### src/rtl/pico9_pkg.sv
// Shared constants for the Pico9 I/O hub: widths, port addresses and status bit positions.
package pico9_pkg;

    localparam int unsigned NCH = 4;
    localparam int unsigned DW  = 9;
    localparam int unsigned PW  = 3;

    localparam logic [PW-1:0] IO_CH0   = 3'd0;
    localparam logic [PW-1:0] IO_CH1   = 3'd1;
    localparam logic [PW-1:0] IO_CH2   = 3'd2;
    localparam logic [PW-1:0] IO_CH3   = 3'd3;
    localparam logic [PW-1:0] IO_STAT  = 3'd4;
    localparam logic [PW-1:0] IO_MASK  = 3'd5;
    localparam logic [PW-1:0] IO_SCHED = 3'd6;
    localparam logic [PW-1:0] IO_OVR   = 3'd7;

    // Status word layout: {ovr_any, tx_valid[3:0], nonempty[3:0]}
    localparam int unsigned STAT_NE_LSB   = 0;
    localparam int unsigned STAT_TXV_LSB  = 4;
    localparam int unsigned STAT_OVR_BIT  = 8;
    localparam int unsigned SCHED_HIT_BIT = 8;

endpackage

### src/rtl/pico9_rx_fifo.sv
// Per-channel RX FIFO; push refused while full, pop ignored while empty.
module pico9_rx_fifo #(
    parameter int unsigned DW      = 9,
    parameter int unsigned RXDEPTH = 2
) (
    input  logic          clk,
    input  logic          reset_n,
    input  logic          push_valid,
    input  logic [DW-1:0] push_data,
    input  logic          pop,
    output logic          ready_c,
    output logic          nonempty_c,
    output logic [DW-1:0] head_c
);

    localparam int unsigned AW = (RXDEPTH > 1) ? $clog2(RXDEPTH) : 1;
    localparam int unsigned CW = $clog2(RXDEPTH + 1);

    logic [DW-1:0] mem [RXDEPTH];
    logic [AW-1:0] wr_ptr;
    logic [AW-1:0] rd_ptr;
    logic [CW-1:0] count;
    logic          do_push;
    logic          do_pop;

    // Fullness/emptiness come from the count at cycle start, so a pop never frees room for a same-cycle push.
    assign ready_c    = (count != CW'(RXDEPTH));
    assign nonempty_c = (count != '0);
    assign do_push    = push_valid & ready_c;
    assign do_pop     = pop & nonempty_c;
    assign head_c     = mem[rd_ptr];

    always_ff @(posedge clk) begin
        if (do_push) begin
            mem[wr_ptr] <= push_data;
        end
    end

    // Pointers wrap naturally because RXDEPTH is a power of two.
    always_ff @(posedge clk or negedge reset_n) begin
        if (!reset_n) begin
            wr_ptr <= '0;
            rd_ptr <= '0;
            count  <= '0;
        end else begin
            if (do_push) begin
                wr_ptr <= wr_ptr + AW'(1);
            end
            if (do_pop) begin
                rd_ptr <= rd_ptr + AW'(1);
            end
            case ({do_push, do_pop})
                2'b10:   count <= count + CW'(1);
                2'b01:   count <= count - CW'(1);
                default: count <= count;
            endcase
        end
    end

endmodule

### src/rtl/pico9_io_hub.sv
// Four-channel I/O hub on the Pico9 port bus: RX FIFOs, TX holding registers, status and irq.
// Define PICO9_IOHUB_SCHED_EN to build the port 6 round-robin scheduler.
module pico9_io_hub
    import pico9_pkg::*;
#(
    parameter int unsigned RXDEPTH = 2
) (
    input  logic              clk,
    input  logic              reset_n,
    input  logic [PW-1:0]     port,
    input  logic              iord,
    input  logic              iowr,
    input  logic [DW-1:0]     wdata,
    output logic [DW-1:0]     rdata,
    output logic              irq,
    input  logic [NCH-1:0]    rx_valid,
    input  logic [NCH*DW-1:0] rx_data,
    output logic [NCH-1:0]    rx_ready,
    output logic [NCH-1:0]    tx_valid,
    output logic [NCH*DW-1:0] tx_data,
    input  logic [NCH-1:0]    tx_ready
);

    logic          rd_en;
    logic          wr_en;
    logic [NCH-1:0] pop;
    logic [NCH-1:0] nonempty;
    logic [DW-1:0]  head [NCH];
    logic [NCH-1:0] tx_load;
    logic [NCH-1:0] tx_drop;
    logic [NCH-1:0] ovr;
    logic [NCH-1:0] ovr_clr;
    logic [NCH-1:0] mask;
    logic [DW-1:0]  sched_word;

    // A simultaneous write wins; read side effects are suppressed.
    assign rd_en = iord & ~iowr;
    assign wr_en = iowr;

    for (genvar n = 0; n < NCH; n++) begin : g_rx
        assign pop[n] = rd_en && (port == PW'(n));

        pico9_rx_fifo #(
            .DW      (DW),
            .RXDEPTH (RXDEPTH)
        ) u_fifo (
            .clk        (clk),
            .reset_n    (reset_n),
            .push_valid (rx_valid[n]),
            .push_data  (rx_data[n*DW +: DW]),
            .pop        (pop[n]),
            .ready_c    (rx_ready[n]),
            .nonempty_c (nonempty[n]),
            .head_c     (head[n])
        );
    end

    // TX load/drop decision uses tx_valid at cycle start, so a write racing a drain is dropped.
    always_comb begin
        tx_load = '0;
        tx_drop = '0;
        for (int n = 0; n < NCH; n++) begin
            if (wr_en && (port == PW'(n))) begin
                tx_load[n] = ~tx_valid[n];
                tx_drop[n] = tx_valid[n];
            end
        end
    end

    assign ovr_clr = (wr_en && (port == IO_OVR)) ? wdata[NCH-1:0] : '0;

    always_ff @(posedge clk or negedge reset_n) begin
        if (!reset_n) begin
            tx_valid <= '0;
            tx_data  <= '0;
            ovr      <= '0;
            mask     <= '1;
            irq      <= 1'b0;
        end else begin
            for (int n = 0; n < NCH; n++) begin
                if (tx_load[n]) begin
                    tx_valid[n]          <= 1'b1;
                    tx_data[n*DW +: DW]  <= wdata;
                end else if (tx_ready[n]) begin
                    tx_valid[n] <= 1'b0;
                end
            end
            ovr <= (ovr & ~ovr_clr) | tx_drop;
            if (wr_en && (port == IO_MASK)) begin
                mask <= wdata[NCH-1:0];
            end
            irq <= |(nonempty & mask);
        end
    end

`ifdef PICO9_IOHUB_SCHED_EN
    logic [1:0] last;
    logic [1:0] cand;
    logic [1:0] sched_ch;
    logic       sched_hit;

    // Search last+1 .. last+4 (mod 4); the final step revisits last itself.
    always_comb begin
        sched_hit = 1'b0;
        sched_ch  = last;
        cand      = last;
        for (int k = 1; k <= NCH; k++) begin
            cand = last + 2'(k);
            if (!sched_hit && nonempty[cand] && mask[cand]) begin
                sched_hit = 1'b1;
                sched_ch  = cand;
            end
        end
    end

    assign sched_word = sched_hit ? {1'b1, (DW-3)'(0), sched_ch} : '0;

    always_ff @(posedge clk or negedge reset_n) begin
        if (!reset_n) begin
            last <= 2'd3;
        end else if (rd_en && (port == IO_SCHED) && sched_hit) begin
            last <= sched_ch;
        end
    end
`else
    assign sched_word = '0;
`endif

    // Read mux: combinational, zero whenever no read strobe is present.
    always_comb begin
        rdata = '0;
        if (iord) begin
            case (port)
                IO_CH0, IO_CH1, IO_CH2, IO_CH3: begin
                    rdata = nonempty[port[1:0]] ? head[port[1:0]] : '0;
                end
                IO_STAT: begin
                    rdata[STAT_OVR_BIT]          = |ovr;
                    rdata[STAT_TXV_LSB +: NCH]   = tx_valid;
                    rdata[STAT_NE_LSB +: NCH]    = nonempty;
                end
                IO_MASK:  rdata = DW'(mask);
                IO_SCHED: rdata = sched_word;
                IO_OVR:   rdata = DW'(ovr);
                default:  rdata = '0;
            endcase
        end
    end

    // Only bit SCHED_HIT_BIT is meaningful as a flag; keep the constant tied to the word layout.
    logic unused_ok;
    assign unused_ok = (SCHED_HIT_BIT == DW - 1);

endmodule

### config.mk
export PLATFORM = ihp-sg13g2
export DESIGN_NAME = pico9_io_hub
export DESIGN_NICKNAME = d
export VERILOG_FILES = /design/src/rtl/pico9_pkg.sv /design/src/rtl/pico9_rx_fifo.sv /design/src/rtl/pico9_io_hub.sv
export SDC_FILE = /design/constraint.sdc
export NUM_CORES = 1
export LEC_CHECK = 0
export BUFFER_PORTS_ARGS = -buffer_cell sg13g2_buf_4
export CORE_UTILIZATION = 57
export DETAILED_ROUTE_END_ITERATION = 7
export GPL_TIMING_DRIVEN = 0
export PLACE_DENSITY_LB_ADDON = 0.12
export SYNTH_ARGS = -nofsm -noshare
export SYNTH_HDL_FRONTEND = slang
export SYNTH_SLANG_ARGS = --single-unit
export TNS_END_PERCENT = 5
### constraint.sdc
create_clock -name clk -period 1 [get_ports clk]
set_input_delay 0.05 -clock clk [delete_from_list [all_inputs] [get_ports clk]]
set_output_delay 0.05 -clock clk [all_outputs]
set_load 0.02 [all_outputs]
**Word-level counts from Yosys, hierarchy flattened**

Memory sizes are Yosys's and may differ from the RTL's.
Cells that the tools add are included.

- Input bits: 60
- Word-level logic and storage cells: 146
- Bits in registers: 65
- Memories: 4
- Output and inout port bits: 54
- Memory bits (writable): 72

Memory list:

| memory | depth | bits a word | rd ports | clocked after memory_dff | wr ports | line | source |
|---|---|---|---|---|---|---|---|
| g_rx[0].u_fifo.mem | 2 | 9 | 1 | 0 | 1 | pico9_rx_fifo.sv:19 | `logic [DW-1:0] mem [RXDEPTH];` |
| g_rx[1].u_fifo.mem | 2 | 9 | 1 | 0 | 1 | pico9_rx_fifo.sv:19 |  |
| g_rx[2].u_fifo.mem | 2 | 9 | 1 | 0 | 1 | pico9_rx_fifo.sv:19 |  |
| g_rx[3].u_fifo.mem | 2 | 9 | 1 | 0 | 1 | pico9_rx_fifo.sv:19 |  |

- Bitwise operators: 19
- Equality and inequality tests: 19
- Add/sub/neg operators: 16
- Mux-type cells: 37
- Reductions and logical operators: 26
- $lt $le $gt $ge: 2

Operators with widths:

| kind | number |
|---|---|
| $pmux 9 s5 | 1 |
| $mux 9 | 4 |
| $mux 1 | 25 |
| $reduce_bool 2->1 | 12 |
| $bmux 9 s2 | 1 |
| $pmux 2 s2 | 4 |
| $eq 3x3->1 const B | 4 |
| $reduce_or 4->1 | 3 |
| $logic_and 1x1->1 | 10 |
| $and 1x1->1 | 9 |
| $add 1x1->1 const B | 8 |
| $add 2x1->2 const B | 4 |
| $and 4x4->4 | 2 |
| $eq 2x1->1 const B | 4 |
| $eq 2x2->1 const B | 4 |
| $ne 2x2->1 const B | 4 |
| $sub 2x1->2 const B | 4 |
| $eq 3x2->1 const B | 2 |
| $not 1->1 | 5 |
| $mux 4 | 1 |
| $not 4->4 | 1 |
| $or 4x4->4 | 1 |
| $eq 3x1->1 const B | 1 |
| $ge 3x3->1 const B | 1 |
| 4 further kinds | 4 |

**Depth between registers and ports, before layout**

Gate-level depths: netlist (run 1).

- Depth after elaboration: 7
- Mapped depth: 7
- Mapped depth without buffers: 4

**By module**

From an unflattened synthesis (run 1), not the netlist that was laid out.

- Cell total of the unflattened synthesis: 497
- Area total of the unflattened synthesis: 11,762.6 µm²

Modules (own cells, without submodules):

| module | instances | sequential area each (µm²) | area an instance (µm²) | cells an instance |
|---|---|---|---|---|
| pico9_rx_fifo | 4 | 1,077.8 | 1,809.0 | 73 |
| pico9_io_hub | 1 | 2,400.5 | 4,526.8 | 205 |

**Least setup slack after synthesis (run 1)**

Ideal clock, no wire load.

- Path type: register to output
- From: register g_rx[3].u_fifo.rd_ptr
- To: output port rdata[6]
- Data required time: 0.950 ns
- Arrival: 0.850 ns
- Path buffers: 2
- Stages on the path, launching flop included: 6
- Setup slack: 0.100 ns
- Cell sequence: dfrbpq_1 > buf_2 > buf_2 > a21oi_1 > mux4_1 > o21ai_1

- Longest elaborated chain between the ends: 7

Ends and longest elaborated chain:

| item | line | source |
|---|---|---|
| from (decl) | pico9_rx_fifo.sv:21 | `logic [AW-1:0] rd_ptr;` |
| from (signal assigned) | pico9_rx_fifo.sv:50 | `rd_ptr <= rd_ptr + AW'(1);` |
| $mem_v2 2x9 | n/a |  |
| $bmux 9 s2 | pico9_io_hub.sv:135 | `rdata = nonempty[port[1:0]] ? head[port[1:0]] : '0;` |
| $mux 9 (implied by the code) (2 in series) | pico9_io_hub.sv:135 |  |
| $mux 9 | pico9_io_hub.sv:135 |  |
| $pmux 9 s5 | pico9_io_hub.sv:133 | `case (port)` |
| $mux 9 | pico9_io_hub.sv:132 | `if (iord) begin` |
| to (decl) | pico9_io_hub.sv:14 | `output logic [DW-1:0] rdata,` |

Every way passes these cells. The select of a mux whose other input is x is not followed.

**Final worst setup path (run 1)**

- From: register g_rx[0].u_fifo.count[0]
- To: output port rdata[5]

- Longest elaborated chain between the ends: 6

Ends and longest elaborated chain:

| item | line | source |
|---|---|---|
| from (decl) | pico9_rx_fifo.sv:22 | `logic [CW-1:0] count;` |
| from (signal assigned) | pico9_rx_fifo.sv:53 | `2'b10: count <= count + CW'(1);` |
| from (signal assigned) | pico9_rx_fifo.sv:54 | `2'b01: count <= count - CW'(1);` |
| from (signal assigned) | pico9_rx_fifo.sv:55 | `default: count <= count;` |
| $reduce_bool 2->1 | pico9_rx_fifo.sv:28 | `assign nonempty_c = (count != '0);` |
| $bmux 1 s2 | pico9_io_hub.sv:135 |  |
| $mux 1 (implied by the code) | pico9_io_hub.sv:135 |  |
| $mux 9 | pico9_io_hub.sv:135 |  |
| $pmux 9 s5 | pico9_io_hub.sv:133 |  |
| $mux 9 | pico9_io_hub.sv:132 |  |

Every way passes these cells. The select of a mux whose other input is x is not followed.

==> results of run 1 <==
[kinds of logic (layout without fill, tap and decap cells)]
family                    after synthesis  in the layout  synth area share (%)
muxes                                 122            122                 20.03
DFF                                   137            137                 56.17
buffers and inverters                  55            325                 5.680
and+or+nand+nor                       146            146                 11.03
xor gates and xnor gates                8              8                0.9719
other                                   1             72               0.06074
AOI/OAI and AO/OA                      77             77                 6.058
[final timing paths]
check | slack [ps] | end | start | cells past startpoint
max reg2reg | -20 | g_rx[0].u_fifo.mem[1][0]$_DFFE_PP_ | g_rx[0].u_fifo.count[0]$_DFFE_PN0P_ | 7
min | 40 | g_rx[1].u_fifo.count[1]$_DFFE_PN0P_ | iord | 5
max | -490 | rdata[5] | g_rx[0].u_fifo.count[0]$_DFFE_PN0P_ | 8
min in group asynchronous | 60 | mask[0]$_DFFE_PN1P_ | reset_n | 2
min reg2reg | 310 | g_rx[2].u_fifo.wr_ptr$_DFFE_PN0P_ | g_rx[2].u_fifo.wr_ptr$_DFFE_PN0P_ | 1
max in group asynchronous | 370 | tx_data[8]$_DFFE_PN0P_ | reset_n | 4
[state kept, by name, indices dropped and copies added (netlist names)]
register,count
mask,4
tx_valid,4
tx_data,36
ovr,4
g_rx.u_fifo.count,8
g_rx.u_fifo.mem,72
g_rx.u_fifo.wr_ptr,4
irq,1
g_rx.u_fifo.rd_ptr,4
[placed cells by master (no fill, tap or decap), drive strengths merged, types with 3 or more instances in the layout]
cell,synthesis,routed
a22oi,3,3
and2,11,11
o21ai,23,23
mux2,113,113
nor2,25,25
buf,46,251
nand4,3,3
xor2,4,4
dfrbpq,137,137
a21oi,46,46
a21o,4,4
mux4,9,9
xnor2,4,4
nor3,15,15
tiehi,1,72
nand2,22,22
nand3,5,5
nand2b,17,17
nor2b,43,43
dlygate4sd3,0,56
inv,9,18
[stage by stage]
step / power, mW / instance area, sq um
finish: 25.28 / 17550
global route: 26.20 / 17550
CTS: 24.86 / 17360
global placement: 16.49 / 14060
floorplan: 14.81 / 12460
detailed placement: 16.95 / 14330
[per-layer routing]
| metal | vias up | wire length (microns) | global-route usage [%] |
|---|---|---|---|
| Metal5 | - | 0 | 0 |
| Metal2 | 2448 | 15320 | 30.81 |
| Metal1 | 2613 | - | - |
| Metal3 | 172 | 10910 | 16.19 |
| Metal4 | 0 | 1666 | 1.104 |
[power breakdown]
group | switching, mW | internal, mW | total, mW
registers | 0.928 | 10.4 | 11.3
logic | 2.90 | 4.22 | 7.12
clock network | 2.06 | 4.76 | 6.83
[repair_timing]
item	CTS	global route
setup buffers	10	6
hold buffers	56	0
pin swaps	9	12
gates resized for setup	92	24
hold endpoints to repair	133	0
cloned	0	0
setup endpoints to repair	108	96
[worst max-delay path, delay by kind of cell, from the launching register on]
kind	cells	cell delay, ps
AO/OA/AOI/OAI	3	430
flip-flops	1	190
AND/OR/NAND/NOR	1	50
buffers and inverters	4	410
[final cells by class]
class | instances | area, sq um
inverters | 9 | 48.99
multi-input cells | 353 | 4674
tie cells | 72 | 522.5
plain buffers | 39 | 665.9
clock inverters | 9 | 48.99
flip-flops and latches | 137 | 6730
repair buffers | 219 | 3360
fillers | 565 | 2653
clock buffers | 49 | 1504
[synth_stat cells]
| cell | instances | area, sq um |
|---|---|---|
| a21o_1 | 4 | 50.80 |
| a21oi_1 | 46 | 417.3 |
| a221oi_1 | 1 | 14.52 |
| a22oi_1 | 3 | 32.55 |
| and2_1 | 11 | 99.79 |
| and3_1 | 1 | 12.70 |
| buf_1 | 6 | 43.55 |
| buf_16 | 1 | 45.36 |
| buf_2 | 18 | 163.3 |
| buf_4 | 13 | 188.7 |
| buf_8 | 8 | 188.7 |
| dfrbpq_1 | 137 | 6711 |
| inv_1 | 9 | 48.99 |
| mux2_1 | 113 | 2050 |
| mux4_1 | 9 | 342.9 |
| nand2_1 | 22 | 159.7 |
| nand2b_1 | 11 | 99.79 |
| nand2b_2 | 6 | 87.09 |
| nand3_1 | 5 | 45.36 |
| nand3b_1 | 1 | 12.70 |
| nand4_1 | 3 | 32.66 |
| nor2_1 | 25 | 181.4 |
| nor2b_1 | 42 | 381.0 |
| nor2b_2 | 1 | 12.70 |
| nor3_1 | 12 | 108.9 |
| nor3_2 | 3 | 48.99 |
| nor4_1 | 1 | 10.89 |
| o21ai_1 | 23 | 208.7 |
| or2_1 | 1 | 9.072 |
| or4_1 | 1 | 14.52 |
| tiehi | 1 | 7.258 |
| xnor2_1 | 4 | 58.06 |
| xor2_1 | 4 | 58.06 |
==> results.toml, run 1 <==
[status]
status = "complete, but fails checks"
violations = "max-fanout violations, negative setup slack"

[drt]
drtAntennaViolNets = 0
detail_route.wl_per_cell_microns = 31.46
first_iter_violations = 302
drc = 0
drt-total-wl_microns = 27900
num_vias = 5233
drt_pass1_iterations = 4
via_per_inst = 5.900

[power_and_ir_drop]
powerDensity_nw_per_um2 = 1440
peakVddDrop_v = 0.02012
p_leak_nw = 378.3

[grt]
grt_usage_pct = 11.60
antenna_found_initial = 0
grt_max_degree = 17
grt_pass1_wl_microns = 41320
overflow = 0
grt_pass1_vias = 5529

[timing]
worst_pin_slew_ps = 240.0
finalSetupTns_ps = -4148
fin_skew_ps = 13.37
max_slew_margin_pct = 90.43
fmax_mhz = 671.8
drv_slew = 0
whs_ps = 44.49
setup_viol = 25
finalCriticalPeriod_ps = 1489
setup_slack_ps = -488.6
period_share_pct = 148.9
fanout_violations = 1
rsz0062_at_grt = "true"
hold_violations = 0

[flow_run]
cap_viol_max_count = 0

[synthesis]
yosysUniqueCellTypes = 33
syn_area_per_cell_sq_um = 21.88
synth-seq-cells = 137
synth-seq-area-share_pct = 56.17
syn_inst = 546
ys_warn_count = 1
synth_area_sq_um = 11950

[min_path]
hold_class = "primary input to flop"

[final_layout]
fin_cells = 887
layout-drive-gt1-share_pct = 30.21
syn2layout_area_growth_pct = 46.92
final_core_util_pct = 86.87
antenna_cells = 0
nets = 940

[die]
taps = 0
start_util_pct = 59.13
pin_count = 114
dieArea_sq_um = 32320
die-width_microns = 179.8
die_h_microns = 179.8
coreArea_sq_um = 20210
rows = 37

[cts]
cts_buffer_depth = 3
cts_tree = "built"
cts.htree.levels = 5
clock_latency_ps = 370
clk_pin_slew_ps = 30
cts.sinks = 137
cts_buffers = 49
cts-root-buf = "buf_8"

[setup_path]
critical_path_class = "flop to primary output"
crit_slowest_cell = "dfrbpq_2"
cp-end-kind = "primary output"
cp_max_fo = 8
path_cells = "buf_8 > nor2_2 > a221oi_1 > o21ai_1 > buf_4 > buf_8 > o21ai_1 > buf_4"
worstSetupStartpointType = "flop"
crit_path_max_incr_delay_ps = 190
worst-endpoint-arrival_ps = 1440
required_ps = 950

[placed_design]
dp_slack_ps = -558.6
dp.cells = 764
io_buffers = 110
hpwl_microns = 19130
place_congestion = 0.4911
Note: power is estimated with default switching activity, not from simulation.
==> inputs of run 2 (changes only) <==
- CORE_UTILIZATION: 57 -> 56
- SYNTH_HIERARCHICAL: unset -> 1
==> results.toml, run 2 <==
[grt]
grt_max_degree = 17
grt_usage_pct = 10.88
grt_pass1_wl_microns = 39060
overflow = 0
antenna_found_initial = 0
grt_pass1_vias = 5272

[drt]
routed-wl-metal4_microns = 1055
drt_pass1_iterations = 5
metal2Wirelength_microns = 14310
drt-total-wl_microns = 26320
num_vias = 5024
wl_metal3_microns = 10940
drc = 0
via_per_inst = 5.981
first_iter_violations = 387
drtAntennaViolNets = 0
detail_route.wl_per_cell_microns = 31.34

[power_and_ir_drop]
combPwrFrac_pct = 26.1
clkPwrFrac_pct = 27.8
p_leak_nw = 391.9
swShare_pct = 22.27
peakVddDrop_v = 0.02841
p_sw_mw = 5.476
power_frac_seq_pct = 46.1
cellInternalPower_mw = 19.11
powerDensity_nw_per_um2 = 1443

[flow_run]
cap_viol_max_count = 0

[synthesis]
yosysTopAreaCell = "dfrbpq_1"
syn_inst = 497
synth.most_common_cell = "mux2_1"
synth_area_sq_um = 11760
syn_area_per_cell_sq_um = 23.67
synth_area_leaders = "dfrbpq_1 57%, mux2_1 22%, mux4_1 3.2%"
ys_warn_count = 7
synth-seq-area-share_pct = 57.06
yosysUniqueCellTypes = 31
synth-seq-cells = 137
synth_common_cells = "144 x mux2_1, 137 x dfrbpq_1, 25 x nand2_1, 22 x a21oi_1, 20 x o21ai_1"
synth_flop_cell = "dfrbpq_1"
synth_top_cell_area_share_pct = 57.06

[final_layout]
nets = 893
syn2layout_area_growth_pct = 44.86
layout-drive-gt1-share_pct = 27.74
largest_register_ffs = 72
design_area_sq_um = 17040
regMostFlops = "g_rx.u_fifo/mem"
final_common_cell = "mux2_1"
antenna_cells = 0
reg_top3 = "g_rx.u_fifo/mem (72), tx_data (36), g_rx.u_fifo/count (8)"
final_cell_mix = "144 x mux2_1, 125 x dfrbpq_1, 122 x buf_4"
final_core_util_pct = 84.32
fin_cells = 840

[die]
die_h_microns = 179.9
coreArea_sq_um = 20210
taps = 0
pin_count = 114
start_util_pct = 58.21
dieArea_sq_um = 32370
rows = 37
die-width_microns = 179.9

[timing]
hold_violations = 0
max_slew_margin_pct = 85.11
drv_slew = 0
period_share_pct = 146.4
finalCriticalPeriod_ps = 1464
fanout_violations = 1
fin_skew_ps = 11.37
fmax_mhz = 683.2
setup_slack_ps = -463.7
whs_ps = 32.15
setup_viol = 9
worst_pin_slew_ps = 373.4
rsz0062_at_grt = "true"

[cts]
cts.sinks = 137
cts_buffers = 49
cts.htree.levels = 5
cts-root-buf = "buf_8"
cts_tree = "built"
cts_buffer_depth = 3
clock_latency_ps = 370
clk_pin_slew_ps = 30

[setup_path]
path_cells = "or2_1 > mux4_1 > buf_8 > nand4_1 > o21ai_1 > buf_4"
crit_slowest_cell = "mux4_1"
worst-endpoint-arrival_ps = 1410
required_ps = 950
cp-end-kind = "primary output"
crit_path_max_incr_delay_ps = 220
cp_max_fo = 8
worstSetupStartpointType = "flop"
critical_path_class = "flop to primary output"

[status]
violations = "max-fanout violations, negative setup slack"
status = "complete, but fails checks"

[placed_design]
place_congestion = 0.4904
io_buffers = 111
hpwl_microns = 17850
post_dp_cell_area_sq_um = 14120
dp.cells = 710

[min_path]
hold_class = "primary input to flop"
==> run 2: area by class of cell <==
type / count / area [sq um]
Tie cell: 72 / 522.5
Timing Repair Buffer: 221 / 3192
Clock inverter: 9 / 48.99
Buffer: 18 / 346.6
Inverter: 18 / 105.2
Clock buffer: 49 / 1504
Multi-Input combinational cell: 316 / 4587
Sequential cell: 137 / 6733
Fill cell: 605 / 3168
==> run 2: per-layer routing <==
metal | GRT usage, % | share of wire, %
Metal2 | 28.79 | 54
Metal3 | 15.81 | 42
Metal4 | 0.3775 | 4.0
Metal5 | 0 | 0.080
==> run 2: cell families (layout without fill, tap and decap cells) <==
logic type	after synthesis	after routing	share of synthesized area (%)
flops	137	137	57.06
mux	154	154	25.45
other cells	4	72	0.2468
simple gates	107	107	8.407
compound gates	47	47	3.763
buf+inv	40	315	4.088
xor+xnor	8	8	0.9872
==> run 2: path summary, 6_finish.rpt <==
| kind | slack, ps | endpoint | from | cells past startpoint |
|---|---|---|---|---|
| setup / recovery | -460 | rdata[8] | g_rx[2].u_fifo/count[1]$_DFFE_PN0P_ | 6 |
| hold / removal | 30 | ovr[3]$_DFF_PN0_ | port[2] | 4 |
| setup reg to reg | 20 | g_rx[0].u_fifo/mem[1][1]$_DFFE_PP_ | g_rx[0].u_fifo/count[0]$_DFFE_PN0P_ | 7 |
| hold reg to reg | 300 | g_rx[2].u_fifo/wr_ptr$_DFFE_PN0P_ | g_rx[2].u_fifo/wr_ptr$_DFFE_PN0P_ | 1 |
| max in group asynchronous | 360 | tx_data[12]$_DFFE_PN0P_ | reset_n | 4 |
| min in group asynchronous | 40 | mask[2]$_DFFE_PN1P_ | reset_n | 2 |
==> run 2: through the flow <==
| stage | setup slack, ps | total power, mW | setup TNS [ps] |
|---|---|---|---|
| 2_1_floorplan | -17.11 | 14.81 | -17.11 |
| 3_3_place_gp | -279.4 | 16.45 | -4452 |
| 3_5_place_dp | -462.5 | 16.79 | -23830 |
| 4_1_cts | -473.0 | 24.22 | -3921 |
| 5_1_grt | -538.2 | 25.45 | -4888 |
| 6_report | -463.7 | 24.59 | -3873 |
==> run 2: power by group through the flow <==
stage / Clock [mW] / Combinational [mW] / Sequential [mW]
3_3_place_gp: 0 / 5.29 / 11.2
2_1_floorplan: 0 / 3.62 / 11.2
4_1_cts: 6.80 / 6.13 / 11.3
3_5_place_dp: 0 / 5.51 / 11.3
5_1_grt: 7.13 / 6.82 / 11.5
6_report: 6.83 / 6.43 / 11.3
==> run 2: timing repair <==
item | CTS | global route
endpoints found under the setup margin | 102 | 59
gates resized for setup | 52 | 16
hold buffers | 56 | 0
hold endpoints to repair | 132 | 0
setup buffers | 13 | 7
pin swaps | 8 | 9
==> run 2: critical path: cells and delay by family (launching register included) <==
family	cells	cell delay, ps
AO/OA/AOI/OAI	1	110
buffers and inverters	2	250
flip-flops	1	200
multiplexers	1	220
AND/OR/NAND/NOR	2	260
==> inputs of run 3 (changes only) <==
- REMOVE_ABC_BUFFERS: unset -> 1
==> results.toml, run 3 (synthesized netlist as in run 2, its figures left out) <==
[status]
status = "complete, but fails checks"
violations = "max-fanout violations, negative setup slack"

[timing]
worst_pin_slew_ps = 305.9
finalSetupTns_ps = -3901
drv_slew = 0
setup_slack_ps = -463.7
finalCriticalPeriod_ps = 1464
hold_violations = 0
fin_skew_ps = 6.738
max_slew_margin_pct = 87.80
rsz0062_at_grt = "true"
fanout_violations = 1
period_share_pct = 146.4
fmax_mhz = 683.2
setup_viol = 16

[setup_path]
required_ps = 950
r2r_slack_ps = 50
cp_max_fo = 8
r2r_end = "g_rx[2].u_fifo/mem[1][8]$_DFFE_PP_"
r2r_cells = 6
worst-endpoint-arrival_ps = 1410
cp-end-kind = "primary output"
timing.rr.start = "g_rx[2].u_fifo/count[0]$_DFFE_PN0P_"
crit_end = "rdata[0]"
worstSetupStartpointType = "flop"
cp-startpoint = "g_rx[3].u_fifo/count[0]$_DFFE_PN0P_"
critical_path_class = "flop to primary output"

[die]
start_util_pct = 58.21
rows = 37
dieArea_sq_um = 32370
pin_count = 114
die-width_microns = 179.9
coreArea_sq_um = 20210
taps = 0
die_h_microns = 179.9

[placed_design]
place_congestion = 0.4920
hpwl_microns = 17570
dp_slack_ps = -967.9
io_buffers = 113

[drt]
drtAntennaViolNets = 0
drt-total-wl_microns = 25260
drt_pass1_iterations = 4
num_vias = 4880
detail_route.wl_per_cell_microns = 30.88
first_iter_violations = 303
drc = 0
via_per_inst = 5.966

[grt]
grt_usage_pct = 10.42
grt_pass1_wl_microns = 37820
grt_max_degree = 17
antenna_found_initial = 0
overflow = 0
grt_pass1_vias = 5168

[final_layout]
reg_top3 = "g_rx.u_fifo/mem (72), tx_data (36), g_rx.u_fifo/count (8)"
antenna_cells = 0
seqCellArea_sq_um = 6733
largest_register_ffs = 72
regMostFlops = "g_rx.u_fifo/mem"
nets = 871
final_common_cell = "mux2_1"
final_cell_mix = "144 x mux2_1, 125 x dfrbpq_1, 120 x buf_4"
syn2layout_area_growth_pct = 42.17
layout-drive-gt1-share_pct = 28.00
multi_input_area_sq_um = 4630
n_fill_cell = 650

[power_and_ir_drop]
p_leak_nw = 400.6
peakVddDrop_v = 0.01840
powerDensity_nw_per_um2 = 1450

[cts]
cts_buffer_depth = 3
cts.htree.levels = 5
cts_buffers = 49
clk_pin_slew_ps = 30
cts_tree = "built"
clock_latency_ps = 360
cts.sinks = 137
cts-root-buf = "buf_8"

[min_path]
min_from = "port[2]"
hold_depth = 5
hold_class = "primary input to flop"

[flow_run]
cap_viol_max_count = 0
==> run 3: cell types whose count changed in the layout (fill, tap and decap cells not counted), sizes merged <==
cell	previous run	this run
buf	232	211
dlygate4sd3	56	55
==> run 3: power breakdown <==
group          switching, mW  internal [mW]
sequential             0.948           10.4
clock                   1.99           4.76
combinational           2.45           3.66
total                   5.39           18.9
==> run 3: layout make-up <==
| class | count | area share (%) |
|---|---|---|
| clock inverters | 9 | 0.2929 |
| repair buffers | 217 | 19.01 |
| flip-flops and latches | 137 | 40.26 |
| multi-input cells | 316 | 27.69 |
| tie cells | 72 | 3.125 |
| clock buffers | 49 | 8.994 |
| inverters | 18 | 0.6293 |
==> run 3: critical path: stages, from the launching register on <==
cell,delay [ps]
dfrbpq_2,220
or2_1,130
mux4_1,210
buf_8,100
nand4_1,140
o21ai_1,100
buf_4,150
==> run 3: timing repair <==
item	in CTS	in global routing
hold buffers	54	1
resized for setup	59	29
setup buffers	11	3
pin swaps	12	6
endpoints found under the hold margin	132	2
setup endpoints to repair	131	100
==> run 3: worst min path at each step <==
stage	to
2_1_floorplan	mask[0]$_DFFE_PN1P_
3_3_place_gp	tx_valid[3]$_DFFE_PN0P_
3_5_place_dp	tx_valid[3]$_DFFE_PN0P_
4_1_cts	g_rx[2].u_fifo/count[1]$_DFFE_PN0P_
5_1_grt	ovr[0]$_DFF_PN0_
6_report	ovr[1]$_DFF_PN0_
==> run 3: metal layers <==
layer   share of wire (%)  routed length, microns  GRT usage (%)
Metal4                4.8                    1209         0.6431
Metal2                 54                   13520          27.21
Metal3                 42                   10520          15.18
Metal5              0.040                      10              0
==> run 3: stage by stage <==
stage	total power [mW]	util (%)	area, sq um	instances	hold slack, ps
after global routing	25.12	82.76	16720	818	59.80
after CTS	23.98	81.84	16540	814	5.054
after detailed placement	16.58	68.24	13790	693	200.6
final	24.25	82.76	16720	818	67.49
after global placement	16.26	66.91	13520	656	199.1
after floorplan	14.58	-	11880	543	122.2
